--- src/rtl/bus_arb_pkg.sv ---
`default_nettype none
// ============================================================================
//  Module      : bus_arb_pkg
//  Description : Shared types and constants for the tribuf8 bus arbiter:
//                FSM state type, owner index width and parameter defaults.
//                Optional feature macro used by bus_arbiter: BUS_ARB_TIMEOUT_EN
//  Revision    : 1.0 - initial release
// ============================================================================
package bus_arb_pkg;

    // Owner index is always carried on 3 bits, enough for up to 8 requesters
    localparam int c_owner_w         = 3;

    // Parameter defaults for bus_arbiter
    localparam int c_def_nreq        = 4;
    localparam int c_def_turn_cycles = 1;
    localparam int c_def_max_hold    = 16;

    // Arbiter FSM states
    typedef enum logic [1:0] {
        IDLE  = 2'd0,
        GRANT = 2'd1,
        TURN  = 2'd2
    } arb_state_t;

endpackage
`default_nettype wire

--- src/rtl/rr_pick.sv ---
`default_nettype none
// ============================================================================
//  Module      : rr_pick
//  Description : Combinational round-robin picker. Searches req starting at
//                last_owner+1 (wrapping at NREQ) and returns the first high
//                request index together with a valid flag.
//  Revision    : 1.0 - initial release
// ============================================================================
module rr_pick
    import bus_arb_pkg::*;
#(
    parameter int NREQ = c_def_nreq
) (
    input  logic [NREQ-1:0]      req,
    input  logic [c_owner_w-1:0] last_owner,
    output logic                 valid,
    output logic [c_owner_w-1:0] index
);

    // One extra bit so last_owner + offset cannot overflow before the wrap
    localparam int c_pos_w = c_owner_w + 1;

    logic [c_pos_w-1:0] w_pos;

    // Walk offsets 1..NREQ from last_owner; the first high request wins
    always_comb begin
        valid = 1'b0;
        index = '0;
        w_pos = '0;
        for (int k = 1; k <= NREQ; k++) begin
            w_pos = {1'b0, last_owner} + c_pos_w'(k);
            if (w_pos >= c_pos_w'(NREQ)) begin
                w_pos = w_pos - c_pos_w'(NREQ);
            end
            for (int j = 0; j < NREQ; j++) begin
                if (!valid && req[j] && (w_pos == c_pos_w'(j))) begin
                    valid = 1'b1;
                    index = c_owner_w'(j);
                end
            end
        end
    end

endmodule
`default_nettype wire

--- src/rtl/bus_arbiter.sv ---
`default_nettype none
// ============================================================================
//  Module      : bus_arbiter
//  Description : Round-robin arbiter for NREQ requesters sharing one tribuf8
//                bus. Grants are registered one-hot; output enables mirror the
//                grant. A dead phase of TURN_CYCLES cycles separates owners.
//                Optional macro BUS_ARB_TIMEOUT_EN: revoke a grant held for
//                MAX_HOLD cycles when another requester is waiting.
//  Revision    : 1.0 - initial release
// ============================================================================
module bus_arbiter
    import bus_arb_pkg::*;
#(
    parameter int NREQ        = c_def_nreq,
    parameter int TURN_CYCLES = c_def_turn_cycles,
    parameter int MAX_HOLD    = c_def_max_hold
) (
    input  logic                 clk,
    input  logic                 rst,
    input  logic [NREQ-1:0]      req,
    output logic [NREQ-1:0]      gnt,
    output logic [NREQ-1:0]      oe,
    output logic [c_owner_w-1:0] owner,
    output logic                 busy
);

    // After reset the search starts at NREQ-1+1 = 0, giving requester 0 priority
    localparam logic [c_owner_w-1:0] c_last_init = c_owner_w'(NREQ - 1);
    localparam logic [1:0]           c_turn_last = 2'(TURN_CYCLES - 1);

    arb_state_t             r_state;
    logic [NREQ-1:0]        r_gnt;
    logic [NREQ-1:0]        r_oe;
    logic [c_owner_w-1:0]   r_owner;
    logic [c_owner_w-1:0]   r_last_owner;
    logic                   r_busy;
    logic [1:0]             r_turn_cnt;

    logic                   w_valid;
    logic [c_owner_w-1:0]   w_index;
    logic [NREQ-1:0]        w_onehot;
    logic                   w_owner_req;
    logic                   w_timeout;

`ifdef BUS_ARB_TIMEOUT_EN
    localparam int                  c_hold_w   = $clog2(MAX_HOLD + 1);
    localparam logic [c_hold_w-1:0] c_hold_max = c_hold_w'(MAX_HOLD);

    logic [c_hold_w-1:0]    r_hold_cnt;
    logic                   w_other_req;

    // Another requester is waiting while the current owner sits at the limit
    assign w_other_req = |(req & ~r_gnt);
    assign w_timeout   = w_other_req && (r_hold_cnt == c_hold_max);
`else
    logic                   w_unused_cfg;

    assign w_timeout    = 1'b0;
    assign w_unused_cfg = (MAX_HOLD != 0);
`endif

    rr_pick #(
        .NREQ       (NREQ)
    ) u_rr_pick (
        .req        (req),
        .last_owner (r_last_owner),
        .valid      (w_valid),
        .index      (w_index)
    );

    // Decode the picked index to one-hot and fetch the current owner's request
    always_comb begin
        w_onehot    = '0;
        w_owner_req = 1'b0;
        for (int j = 0; j < NREQ; j++) begin
            if (w_index == c_owner_w'(j)) begin
                w_onehot[j] = 1'b1;
            end
            if (r_owner == c_owner_w'(j)) begin
                w_owner_req = req[j];
            end
        end
    end

    // Arbiter FSM with registered grant, enable, owner and busy outputs
    always_ff @(posedge clk) begin
        if (rst) begin
            r_state      <= IDLE;
            r_gnt        <= '0;
            r_oe         <= '0;
            r_owner      <= '0;
            r_last_owner <= c_last_init;
            r_busy       <= 1'b0;
            r_turn_cnt   <= '0;
`ifdef BUS_ARB_TIMEOUT_EN
            r_hold_cnt   <= '0;
`endif
        end else begin
            case (r_state)
                IDLE: begin
                    if (w_valid) begin
                        r_state      <= GRANT;
                        r_gnt        <= w_onehot;
                        r_oe         <= w_onehot;
                        r_owner      <= w_index;
                        r_last_owner <= w_index;
                        r_busy       <= 1'b1;
`ifdef BUS_ARB_TIMEOUT_EN
                        r_hold_cnt   <= c_hold_w'(1);
`endif
                    end
                end
                GRANT: begin
                    if (!w_owner_req || w_timeout) begin
                        r_state    <= TURN;
                        r_gnt      <= '0;
                        r_oe       <= '0;
                        r_owner    <= '0;
                        r_turn_cnt <= '0;
`ifdef BUS_ARB_TIMEOUT_EN
                        r_hold_cnt <= '0;
                    end else if (r_hold_cnt != c_hold_max) begin
                        r_hold_cnt <= r_hold_cnt + c_hold_w'(1);
`endif
                    end
                end
                TURN: begin
                    // Requests are ignored here; the next pick happens in IDLE
                    if (r_turn_cnt == c_turn_last) begin
                        r_state    <= IDLE;
                        r_busy     <= 1'b0;
                        r_turn_cnt <= '0;
                    end else begin
                        r_turn_cnt <= r_turn_cnt + 2'd1;
                    end
                end
                default: begin
                    r_state <= IDLE;
                    r_gnt   <= '0;
                    r_oe    <= '0;
                    r_owner <= '0;
                    r_busy  <= 1'b0;
                end
            endcase
        end
    end

    assign gnt   = r_gnt;
    assign oe    = r_oe;
    assign owner = r_owner;
    assign busy  = r_busy;

endmodule
`default_nettype wire

--- config.mk ---
export PLATFORM = asap7
export DESIGN_NAME = bus_arbiter
export DESIGN_NICKNAME = d
export VERILOG_FILES = /design/src/rtl/bus_arb_pkg.sv /design/src/rtl/rr_pick.sv /design/src/rtl/bus_arbiter.sv
export SDC_FILE = /design/constraint.sdc
export NUM_CORES = 1
export LEC_CHECK = 0
export BUFFER_PORTS_ARGS = -buffer_cell BUFx2_ASAP7_75t_R
export CAP_MARGIN = 20
export CORE_MARGIN = 2
export CORE_UTILIZATION = 40
export CORNER = BC
export CTS_CLUSTER_DIAMETER = 10
export CTS_CLUSTER_SIZE = 16
export DETAILED_ROUTE_END_ITERATION = 8
export PLACE_DENSITY = 0.63
export SLEW_MARGIN = 20
export SYNTH_ARGS = -nofsm -noshare
export SYNTH_HDL_FRONTEND = slang
export SYNTH_SLANG_ARGS = --single-unit
--- constraint.sdc ---
# times in ps, capacitances in fF
create_clock -name clk -period 190 [get_ports clk]
set_clock_uncertainty 20 [all_clocks]
set_input_delay 38 -clock clk [delete_from_list [all_inputs] [get_ports clk]]
set_output_delay 38 -clock clk [all_outputs]
set_load 5 [all_outputs]
## Yosys cells after proc, flatten, opt, wreduce, memory -nomap -nowiden

Index checks and enable logic that the tools add are counted.

- Bitwise gates (word level): 2
- Order comparisons: 4
- Add/sub/neg operators: 9
- Muxes and demuxes: 59
- Eq/ne operators: 23
- Reduce and logical (&&, ||, !) cells: 60

Operator list:

| operator | number |
|---|---|
| two-way mux 2 bit | 19 |
| equality test 4 x 2 -> 1 bit (second input constant) | 8 |
| logical AND 1 bit | 31 |
| two-way mux 1 bit | 27 |
| two-way mux 4 bit | 6 |
| equality test 4 x 1 -> 1 bit (second input constant) | 4 |
| >= comparator 4 x 3 -> 1 bit (second input constant) | 4 |
| zero test 4 bit | 4 |
| subtractor 4 x 3 -> 4 bit (second input constant) | 4 |
| zero test 1 bit | 15 |
| equality test 3 x 2 -> 1 bit (second input constant) | 4 |
| one-hot mux 4 bit (3 select lines) | 1 |
| one-hot mux 3 bit (3 select lines) | 1 |
| AND reduction 3 bit | 3 |
| adder 3 x 2 -> 4 bit (second input constant) | 2 |
| equality test 3 x 1 -> 1 bit (second input constant) | 2 |
| zero test 3 bit | 2 |
| two-way mux 3 bit | 2 |
| one-hot mux 2 bit (3 select lines) | 1 |
| adder 3 x 1 -> 4 bit (second input constant) | 1 |
| adder 3 x 3 -> 4 bit (second input constant) | 1 |
| zero test 2 bit | 2 |
| inequality test 2 bit (second input constant) | 2 |
| one-hot mux 2 bit (2 select lines) | 1 |
| other kinds (8) | 10 |

- Output and inout port bits: 12
- Register bits after elaboration: 15
- Word-level logic and storage cells: 163

## Logic depth before layout (Yosys ltp)

Gate-level depths: netlist of the first run.

- Depth in word-level cells: 70
- Mapped depth: 6
- Gate-level depth less buffers: 5

## By module

From an unflattened synthesis of the first run, not the netlist that was laid out.

- Cell total of the unflattened synthesis: 149
- Area, all modules: 16.636 um2

Modules (own cells, without submodules):

| module | times used | cells each | area each (um2) |
|---|---|---|---|
| bus_arbiter | 1 | 102 | 12.306 |
| rr_pick | 1 | 47 | 4.330 |

## Worst setup path after synthesis of the first run

Ideal clock, no wire load.

- Path kind: register to register
- From: reg r_owner[0] (netlist: owner[0])
- To: reg r_oe[0] (netlist: oe[0])
- Required time: 154.9 ps
- Arrival time: 163.0 ps
- Slack: -8.0 ps
- Cell stages (with the launch flop): 6
- Setup time: 15.1 ps
- Cell sequence: DFFHQNx1 -> NAND2x1 -> OA211x2 -> OA31x2 -> AND5x1 -> OA21x2

- Longest elaborated chain between the ends: 7

RTL lines:

| item | RTL line | source |
|---|---|---|
| start: declaration | bus_arbiter.sv:34 | `logic [c_owner_w-1:0] r_owner;` |
| start signal: assignment | bus_arbiter.sv:105 | `r_owner <= w_index;` |
| zero test 3 bit | bus_arbiter.sv:79 | `if (r_owner == c_owner_w'(j)) begin` |
| two-way mux 1 bit (3 in a row) | bus_arbiter.sv:79 |  |
| two-way mux 1 bit (*) | bus_arbiter.sv:79 |  |
| inequality test 2 bit (no source line) (*) | n/a |  |
| AND reduction 3 bit (no source line) (*) | n/a |  |
| end signal: assignment | bus_arbiter.sv:104 | `r_oe <= w_onehot;` |
| end: declaration | bus_arbiter.sv:33 | `logic [NREQ-1:0] r_oe;` |

Every way passes the cells marked *; elsewhere a longest branch is shown, timed or not.
A chain may end at the register's enable or synchronous reset.

## Worst setup path after layout of the first run

Same ends and word-level chain as after synthesis.

==> impl_metrics.env, run 1 <==
export IMPL_status="finished, final reports clean"
export IMPL_cp_max_fo=7
export IMPL_holdWs_ps=5.569
export IMPL_post_cts_setup_buffers=0
export IMPL_rows=19
export IMPL_fin_setup_tns_ps=0
export IMPL_r2r_worst_path_cells=5
export IMPL_vias_per_cell=5.648
export IMPL_criticalPathCategory="reg -> reg"
export IMPL_peakVddDrop_v=0.009876
export IMPL_wl_per_cell_um=1.418
export IMPL_hold_path_end="r_state[1]$_SDFFE_PP0P_"
export IMPL_htreeDepth=1
export IMPL_required_ps=195
export IMPL_drv_cap=0
export IMPL_finalHoldViolCount=0
export IMPL_syn_num_nets=107
export IMPL_die_area_sq_um=88.66
export IMPL_fp_dieH_um=9.416
export IMPL_hpwlAfterDp_um=191.7
export IMPL_postSynthAreaPerCell_sq_um=0.1162
export IMPL_rrSetupSlack_ps=3
export IMPL_rsz0062_at_grt="false"
export IMPL_core_sq_um=27.43
export IMPL_synth_largest_area_cell="DFFHQNx1"
export IMPL_vias=932
export IMPL_antenna_cells=0
export IMPL_rr_endpoint="oe[0]$_SDFFE_PP0P_"
export IMPL_dr_pass1_iters=3
export IMPL_finalCritPeriodShare=0.9830
export IMPL_ys_ff_latch=13
export IMPL_die_w_um=9.416
export IMPL_r2r_start="owner[0]$_SDFFE_PP0P_"
export IMPL_hold_path_depth=3
export IMPL_max_freq_mhz=5354
export IMPL_min_from="rst"
export IMPL_synthTopCellsByArea="DFFHQNx1, INVx1, NAND2x1"
export IMPL_grt_pass1_wl_um=399
export IMPL_path_clk_slew_ps=20
export IMPL_fin_crit_ps=186.8
export IMPL_drtAntennaViolNets=0
export IMPL_leakagePower_nw=8.820
export IMPL_start_util=0.4280
export IMPL_mostFrequentLayoutCells="BUFx2, INVx1, BUFx3"
export IMPL_drive_gt1_frac=0.4252
export IMPL_clk_latency_ps=32
export IMPL_min_path_type="in -> reg"
export IMPL_cp_end_kind="register"
export IMPL_grt_max_degree=10
export IMPL_layout_commonest_cell="BUFx2"
export IMPL_drc=0
export IMPL_cts_inserted_buffers=3
export IMPL_cts_sinks=13
export IMPL_yosysSeqAreaShare=0.3230
export IMPL_final_nets=134
export IMPL_cts_path_max_buffers=2
export IMPL_synthDistinctLibCells=26
export IMPL_track_usage=0.03429
export IMPL_root_buffer="BUFx2"
export IMPL_drt_initial_drc_count=11
export IMPL_critPathArrivalTime_ps=192
export IMPL_ys_warn_count=1
export IMPL_setup_viol=0
export IMPL_tightestPinTransition_ps=44.48
export IMPL_io_buffers=16
export IMPL_routed_wl_um=234
export IMPL_top_level_ports=18
export IMPL_cts_tree="built"
export IMPL_overflow=0
export IMPL_syn2layout_area_growth_pct=28.20
export IMPL_gp_congestion=0.4840
export IMPL_synth_top_area_frac=0.3230
export IMPL_grt_pass1_vias=879
export IMPL_synth_cell_area_sq_um=11.74
export IMPL_syn_inst=101
export IMPL_crit_path_start_kind="register"
export IMPL_drv_slew=0
export IMPL_pwr_density_cell_nw_per_um2=23860
export IMPL_relSlewSlack=0.8610
-- critical path, cell delays in order (launching register included) --
cell	delay, ps
DFFHQNx2	51
NAND2x1	10
OA211x2	22
OA31x2	31
AND5x1	30
OA21x2	16
-- power breakdown --
group | switching [mW] | total (mW) | internal (mW) | leakage, nW
Combinational | 0.0706 | 0.132 | 0.0616 | 6.35
Sequential | 0.0119 | 0.132 | 0.120 | 2.11
Clock | 0.0383 | 0.0950 | 0.0567 | 0.359
Total | 0.121 | 0.359 | 0.238 | 8.82
-- state kept, by name, indices dropped and copies added (netlist names) --
name,count
busy,1
oe,4
owner,2
r_last_owner,2
r_state,2
r_turn_cnt,2
-- how the worst max path moves through the flow --
stage	from	slack, ps	endpoint
6_report	owner[0]$_SDFFE_PP0P_	3	oe[0]$_SDFFE_PP0P_
3_5_place_dp	req[3]	-10	oe[0]$_SDFFE_PP0P_
2_1_floorplan	owner[0]$_SDFFE_PP0P_	-0.4	oe[0]$_SDFFE_PP0P_
5_1_grt	owner[0]$_SDFFE_PP0P_	0.2	oe[0]$_SDFFE_PP0P_
4_1_cts	owner[0]$_SDFFE_PP0P_	3	oe[0]$_SDFFE_PP0P_
3_3_place_gp	req[3]	-7	oe[0]$_SDFFE_PP0P_
-- layout make-up --
| cell class | instances | area [sq um] |
|---|---|---|
| Multi-Input combinational cell | 62 | 6.517 |
| Tap cell | 38 | 1.108 |
| Sequential cell | 13 | 3.805 |
| Timing Repair Buffer | 29 | 2.304 |
| Tie cell | 1 | 0.04374 |
| Clock buffer | 4 | 0.4520 |
| Fill cell | 149 | 12.38 |
| Inverter | 18 | 0.8165 |
-- kinds of logic after synthesis --
| logic type | count (synthesis) | share of synthesized area |
|---|---|---|
| AO/OA/AOI/OAI | 28 | 0.2944 |
| AND/OR/NAND/NOR | 34 | 0.2609 |
| other | 1 | 0.003727 |
| buffers and inverters | 25 | 0.1180 |
| flip-flops | 13 | 0.3230 |
-- metal layers --
layer / routed length [um] / up-vias / share of wire / global-route usage
M7: 0 / - / 0 / 0
M6: 0 / 0 / 0 / 0
M5: 12 / 0 / 0.051 / 0.01441
M4: 19 / 14 / 0.081 / 0.01515
M3: 106 / 35 / 0.45 / 0.06065
M2: 96 / 493 / 0.41 / 0.07729
M1: - / 390 / - / -
-- per-stage QoR --
stage | instance area [sq um] | cells | setup WS, ps | util | total power, mW
detailed placement | 14.51 | 160 | -9.714 | 0.5290 | 0.2681
finish | 15.05 | 165 | 3.225 | 0.5486 | 0.3590
global placement | 14.51 | 160 | -7.305 | 0.5290 | 0.2680
global route | 15.05 | 165 | 0.1610 | 0.5486 | 0.3713
CTS | 15.03 | 165 | 3.133 | 0.5481 | 0.3605
floorplan | 11.77 | 101 | -0.4149 | - | 0.2363
-- synth_stat cells --
| library cell | count |
|---|---|
| INVx1 | 17 |
| DFFHQNx1 | 13 |
| NAND2x1 | 8 |
| NOR2x1 | 7 |
| AND2x2 | 6 |
| BUFx2 | 6 |
| OA21x2 | 6 |
| OR3x1 | 6 |
| AO21x1 | 5 |
| OA211x2 | 4 |
| AND3x1 | 2 |
| AND4x1 | 2 |
| AO22x1 | 2 |
| AOI21x1 | 2 |
| OAI21x1 | 2 |
| OAI22x1 | 2 |
| OR4x1 | 2 |
| AND5x1 | 1 |
| AO211x2 | 1 |
| AO221x1 | 1 |
| AO32x1 | 1 |
| AOI221x1 | 1 |
| BUFx6f | 1 |
| INVx2 | 1 |
| OA31x2 | 1 |
| TIELOx1 | 1 |
-- what timing repair did --
| action | CTS | global route |
|---|---|---|
| hold buffers | 1 | 0 |
| gates resized for setup | 0 | 1 |
| endpoints found under the hold margin | 3 | 0 |
| setup endpoints to repair | 0 | 1 |
Note: power is estimated with default switching activity, not from simulation.
==> run 2: changes to the inputs <==
CORE_ASPECT_RATIO = 0.5   (was not set)
PLACE_DENSITY = 0.61   (was 0.63)
SYNTH_HIERARCHICAL = 1   (was not set)
SYNTH_MINIMUM_KEEP_SIZE = 0   (was not set)
==> impl_metrics.env, run 2 <==
export IMPL_status="finished with violations"
export IMPL_violations="setup timing"
export IMPL_p_clk_frac=0.096
export IMPL_yosys_area_share_simple=0.3278
export IMPL_root_buffer="BUFx2"
export IMPL_clk_latency_ps=33
export IMPL_finalHoldViolCount=0
export IMPL_grt_pass1_vias=1274
export IMPL_vias_per_cell=6.194
export IMPL_htreeDepth=1
export IMPL_setup_viol=12
export IMPL_fin_crit_ps=251.0
export IMPL_synth_largest_area_cell="DFFHQNx1"
export IMPL_yosysSeqAreaShare=0.2629
export IMPL_start_util=0.4270
export IMPL_filler_cell_count=234
export IMPL_overflow=0
export IMPL_swShare=0.4033
export IMPL_dp_cells=212
export IMPL_synth_compound_area_share=0.2463
export IMPL_synth_most_common_cell="INVx1"
export IMPL_ys_flop_type="DFFHQNx1"
export IMPL_power_switching_uw=411.1
export IMPL_top_level_ports=18
export IMPL_drv_slew=0
export IMPL_p_seq_frac=0.218
export IMPL_syn2layout_area_growth_pct=27.61
export IMPL_critical_path_buf_inv_count=4
export IMPL_drt_initial_drc_count=27
export IMPL_fp_dieH_um=8.560
export IMPL_slowest_delay_ps=38
export IMPL_drive_gt1_frac=0.4526
export IMPL_drtAntennaViolNets=0
export IMPL_die_area_sq_um=112.3
export IMPL_core_sq_um=38.96
export IMPL_regArea_sq_um=4.374
export IMPL_cts_tree="built"
export IMPL_synth_comb_area_leader="simple AND/OR/NAND/NOR gates"
export IMPL_dr_pass1_iters=2
export IMPL_fin_ws_ps=-61.02
export IMPL_largest_reg_flops=4
export IMPL_multi_input_area_sq_um=9.623
export IMPL_vias=1375
export IMPL_yosys_area_share_adder=0
export IMPL_hpwlAfterDp_um=277.5
export IMPL_rsz0062_at_grt="true"
export IMPL_wl_per_cell_um=1.536
export IMPL_syn_inst=149
export IMPL_fin_cells=222
export IMPL_rows=16
export IMPL_synthXorXnorAreaFrac=0
export IMPL_cp_top_family="compound AO/OA/AOI/OAI gates"
export IMPL_ys_ff_latch=15
export IMPL_path_cells="INVx1 > BUFx6f > AO21x1 > AO32x2 > AO33x2 > OR3x2 > BUFx6f > OR5x1 > INVx1 > AO21x1"
export IMPL_crit_slowest_cell="DFFHQNx1"
export IMPL_postSynthAreaPerCell_sq_um=0.1117
export IMPL_track_usage=0.03810
export IMPL_io_buffers=17
export IMPL_syn_num_nets=155
export IMPL_mostFrequentLayoutCells="BUFx3, INVx1, BUFx2"
export IMPL_fin_setup_tns_ps=-646.7
export IMPL_power_frac_comb=0.686
export IMPL_min_path_type="in -> reg"
export IMPL_drv_cap=0
export IMPL_synth_top_area_frac=0.2629
export IMPL_path_clk_slew_ps=22
export IMPL_peakVddDrop_v=0.01054
export IMPL_tightestPinTransition_ps=49.41
export IMPL_final_nets=197
export IMPL_cts_path_max_buffers=2
export IMPL_drc=0
export IMPL_layout_commonest_cell="BUFx3"
export IMPL_cts_inserted_buffers=3
export IMPL_cp_end_kind="register"
export IMPL_cts_sinks=15
export IMPL_crit_path_start_kind="register"
export IMPL_synthDistinctLibCells=36
export IMPL_required_ps=197
export IMPL_synth_cell_area_sq_um=16.64
export IMPL_synth_common_cells="INVx1, DFFHQNx1, AO21x1, NAND2x1"
export IMPL_max_freq_mhz=3984
export IMPL_grt_max_degree=12
export IMPL_cp_max_fo=8
export IMPL_relSlewSlack=0.8456
export IMPL_internal_power_uw=608.4
export IMPL_pwr_density_cell_nw_per_um2=48030
export IMPL_leakagePower_nw=14.17
export IMPL_criticalPathCategory="reg -> reg"
export IMPL_critPathArrivalTime_ps=258
export IMPL_grt_pass1_wl_um=584
export IMPL_finalCritPeriodShare=1.321
export IMPL_synthArstFlopShare=0
export IMPL_routed_wl_um=341
export IMPL_die_w_um=13.12
export IMPL_antenna_cells=0
export IMPL_gp_congestion=0.5463
export IMPL_synthTopCellsByArea="DFFHQNx1, INVx1, AO21x1"
export IMPL_ys_warn_count=33
## run 2: cell count changes in the layout (fill, tap and decap cells not counted), moves of 3 or more
| cell | delta |
|---|---|
| OA211x2 | -3 |
| AND4x1 | +5 |
| AND3x1 | +5 |
| BUFx3 | +13 |
| OA21x2 | -3 |
| INVx1 | +9 |
| BUFx6f | +5 |
| AO21x2 | +3 |
| INVx2 | +3 |
| NOR2x1 | -4 |
| OR4x1 | +4 |
| AO21x1 | +7 |
| DFFHQNx1 | +3 |
## run 2: power by group through the flow
stage	sequential, mW	clock, mW	combinational (mW)
CTS	0.222	0.0988	0.684
finish	0.223	0.0978	0.699
floorplan	0.216	0	0.500
global placement	0.227	0	0.630
detailed placement	0.227	0	0.631
global route	0.224	0.104	0.727
## run 2: path summary, 6_finish.rpt
check	endpoint	slack, ps	cells after the start	start
max	oe[0]$_SDFFE_PP0P_	-61	10	r_last_owner[1]$_SDFFE_PP1P_
min	r_state[1]$_SDFFE_PP0P_	0.2	2	rst
max reg2reg	oe[0]$_SDFFE_PP0P_	-61	10	r_last_owner[1]$_SDFFE_PP1P_
min reg2reg	r_turn_cnt[0]$_SDFFE_PP0P_	33	2	r_turn_cnt[0]$_SDFFE_PP0P_
## run 2: what timing repair did
action                     CTS  global route
pin swaps                    7             6
setup buffers                5             1
setup endpoints to repair   12            12
hold buffers                 0             0
gates resized for setup      2             0
## run 2: metal layers
layer	wire, um	part of all wire	track usage	up-vias
M7	0	0	0	-
M6	0	0	0	0
M5	6	0.018	0.009702	0
M4	29	0.085	0.01274	11
M3	156	0.46	0.07015	71
M2	150	0.44	0.09176	704
M1	-	-	-	589
## run 2: cell families (layout without fill, tap and decap cells)
family | after synthesis | after routing
and+or+nand+nor | 56 | 56
buffers and inverters | 43 | 84
AOI/OAI and AO/OA | 34 | 34
DFF | 15 | 15
other | 1 | 1
## run 2: stage by stage
step           worst slack [ps]  area, sq um  hold slack [ps]  power [mW]  utilization
2_1_floorplan            -60.34        16.72            25.99      0.7163            -
3_3_place_gp             -68.87        20.06            31.40      0.8577       0.5150
3_5_place_dp             -69.61        20.06            32.92      0.8582       0.5150
4_1_cts                  -60.98        21.08           0.2320       1.005       0.5412
5_1_grt                  -68.59        21.23            1.190       1.055       0.5449
6_report                 -61.02        21.23           0.1863       1.020       0.5449
## run 2: final cells by class
| cell class | instances | area share |
|---|---|---|
| Timing Repair Buffer | 48 | 0.1999 |
| Inverter | 32 | 0.07349 |
| Clock buffer | 4 | 0.02129 |
| Sequential cell | 15 | 0.2060 |
| Multi-Input combinational cell | 90 | 0.4533 |
| Tie cell | 1 | 0.002060 |
| Tap cell | 32 | 0.04396 |
==> run 3: changes to the inputs <==
CORE_ASPECT_RATIO = not set   (was 0.5)
CORE_UTILIZATION = 52   (was 40)
PLACE_DENSITY = 0.76   (was 0.61)
==> impl_metrics.env, run 3 (synthesis gave the netlist of run 2 again) <==
export IMPL_status="finished with violations"
export IMPL_violations="setup timing"
export IMPL_holdWs_ps=11.15
export IMPL_slowest_delay_ps=38
export IMPL_final_core_util=0.7068
export IMPL_min_path_type="in -> reg"
export IMPL_final_nets=195
export IMPL_finalHoldViolCount=0
export IMPL_start_util=0.5539
export IMPL_multi_input_area_sq_um=9.667
export IMPL_htreeDepth=1
export IMPL_drv_slew=0
export IMPL_critPathArrivalTime_ps=255
export IMPL_wl_per_cell_um=1.531
export IMPL_drt_initial_drc_count=40
export IMPL_peakVddDrop_v=0.02242
export IMPL_cp_top_family="simple AND/OR/NAND/NOR gates"
export IMPL_dr_pass1_iters=2
export IMPL_rsz0062_at_grt="true"
export IMPL_die_w_um=9.656
export IMPL_routed_wl_um=349
export IMPL_fin_area_sq_um=21.23
export IMPL_mostFrequentLayoutCells="BUFx3, INVx1, BUFx2"
export IMPL_filler_cell_count=161
export IMPL_drive_gt1_frac=0.4574
export IMPL_critical_path_buf_inv_count=2
export IMPL_fp_dieH_um=9.656
export IMPL_antenna_cells=0
export IMPL_fin_setup_tns_ps=-623.9
export IMPL_tightestPinTransition_ps=50.44
export IMPL_fin_ws_ps=-57.70
export IMPL_pwr_density_cell_nw_per_um2=46940
export IMPL_required_ps=197
export IMPL_placed_cell_area_sq_um=20.38
export IMPL_criticalPathCategory="reg -> reg"
export IMPL_syn2layout_area_growth_pct=27.61
export IMPL_setup_viol=12
export IMPL_rrSetupSlack_ps=-58
export IMPL_drv_cap=0
export IMPL_largest_reg_flops=4
export IMPL_grt_max_degree=12
export IMPL_hold_path_depth=3
export IMPL_relSlewSlack=0.8424
export IMPL_rr_endpoint="oe[3]$_SDFFE_PP0P_"
export IMPL_path_cells="INVx1 > INVx1 > AND3x1 > AO32x1 > AO33x2 > OR3x2 > AND4x1 > AND2x2 > AND3x1 > AO21x2"
export IMPL_top_level_ports=18
export IMPL_grt_pass1_vias=1379
export IMPL_r2r_start="r_last_owner[2]$_SDFFE_PP0P_"
export IMPL_r2r_worst_path_cells=10
export IMPL_drc=0
export IMPL_fin_crit_ps=247.7
export IMPL_track_usage=0.04788
export IMPL_vias_per_cell=6.202
export IMPL_cts_path_max_buffers=2
export IMPL_cts_inserted_buffers=3
export IMPL_leakagePower_nw=13.91
export IMPL_clk_latency_ps=32
export IMPL_rows=20
export IMPL_core_sq_um=30.03
export IMPL_cts_tree="built"
export IMPL_regArea_sq_um=4.374
export IMPL_path_clk_slew_ps=21
export IMPL_overflow=0
export IMPL_min_from="rst"
export IMPL_hpwlAfterDp_um=280.1
export IMPL_crit_path_start_kind="register"
export IMPL_drtAntennaViolNets=0
export IMPL_finalCritPeriodShare=1.304
export IMPL_cp_end_kind="register"
export IMPL_hold_path_end="r_state[1]$_SDFFE_PP0P_"
export IMPL_die_area_sq_um=93.24
export IMPL_layout_commonest_cell="BUFx3"
export IMPL_cp_max_fo=4
export IMPL_io_buffers=17
export IMPL_power_uw=996.5
export IMPL_max_freq_mhz=4037
export IMPL_gp_congestion=0.4934
export IMPL_cts_sinks=15
export IMPL_root_buffer="BUFx2"
export IMPL_vias=1414
export IMPL_grt_pass1_wl_um=581
export IMPL_crit_slowest_cell="DFFHQNx1"
## run 3: cell count changes in the layout (fill, tap and decap cells not counted), sizes merged
cell  previous run  this run
BUF             52        50
## run 3: per-layer routing
layer  vias up  GRT usage  routed length [um]
M7           -          0                   0
M2         712     0.1029                 132
M4          10    0.02235                  42
M5           0   0.009058                   7
M6           0          0                   0
M1         585          -                   -
M3         107    0.09696                 167
## run 3: metrics by stage
stage / cells / worst slack (ps)
floorplan: 149 / -60.34
global placement: 221 / -65.35
detailed placement: 221 / -65.53
CTS: 228 / -56.36
global route: 228 / -64.56
finish: 228 / -57.70
## run 3: layout make-up
class | count | share of cell area
inverters | 32 | 0.07486
well taps | 40 | 0.05495
multi-input cells | 90 | 0.4554
clock buffers | 4 | 0.02129
tie cells | 1 | 0.002060
flip-flops and latches | 15 | 0.2060
repair buffers | 46 | 0.1854
## run 3: worst min-delay path, delay by kind of cell
kind,cells,cell delay (ps)
AOI/OAI and AO/OA,1,8
buffers and inverters,2,30
## run 3: repair_timing
item | in CTS | in global routing
pin swaps | 3 | 3
setup buffers | 2 | 0
setup endpoints to repair | 12 | 12
gates resized for setup | 3 | 0
hold buffers | 1 | 0
hold endpoints to repair | 1 | 0
## run 3: worst max path at each step
stage,to,from,cells after the start
2_1_floorplan,owner[0]$_SDFFE_PP0P_,r_last_owner[1]$_SDFFE_PP1P_,12
3_3_place_gp,oe[2]$_SDFFE_PP0P_,r_last_owner[0]$_SDFFE_PP1P_,10
3_5_place_dp,oe[2]$_SDFFE_PP0P_,r_last_owner[0]$_SDFFE_PP1P_,10
4_1_cts,owner[0]$_SDFFE_PP0P_,r_last_owner[1]$_SDFFE_PP1P_,12
5_1_grt,oe[2]$_SDFFE_PP0P_,r_last_owner[1]$_SDFFE_PP1P_,12
6_report,oe[3]$_SDFFE_PP0P_,r_last_owner[2]$_SDFFE_PP0P_,10
## run 3: power breakdown
part / internal, mW / total [mW] / switching [mW] / leakage, nW
Sequential: 0.188 / 0.223 / 0.0352 / 2.39
Clock: 0.0568 / 0.0985 / 0.0417 / 0.359
Combinational: 0.337 / 0.675 / 0.338 / 11.2
Total: 0.581 / 0.996 / 0.415 / 13.9
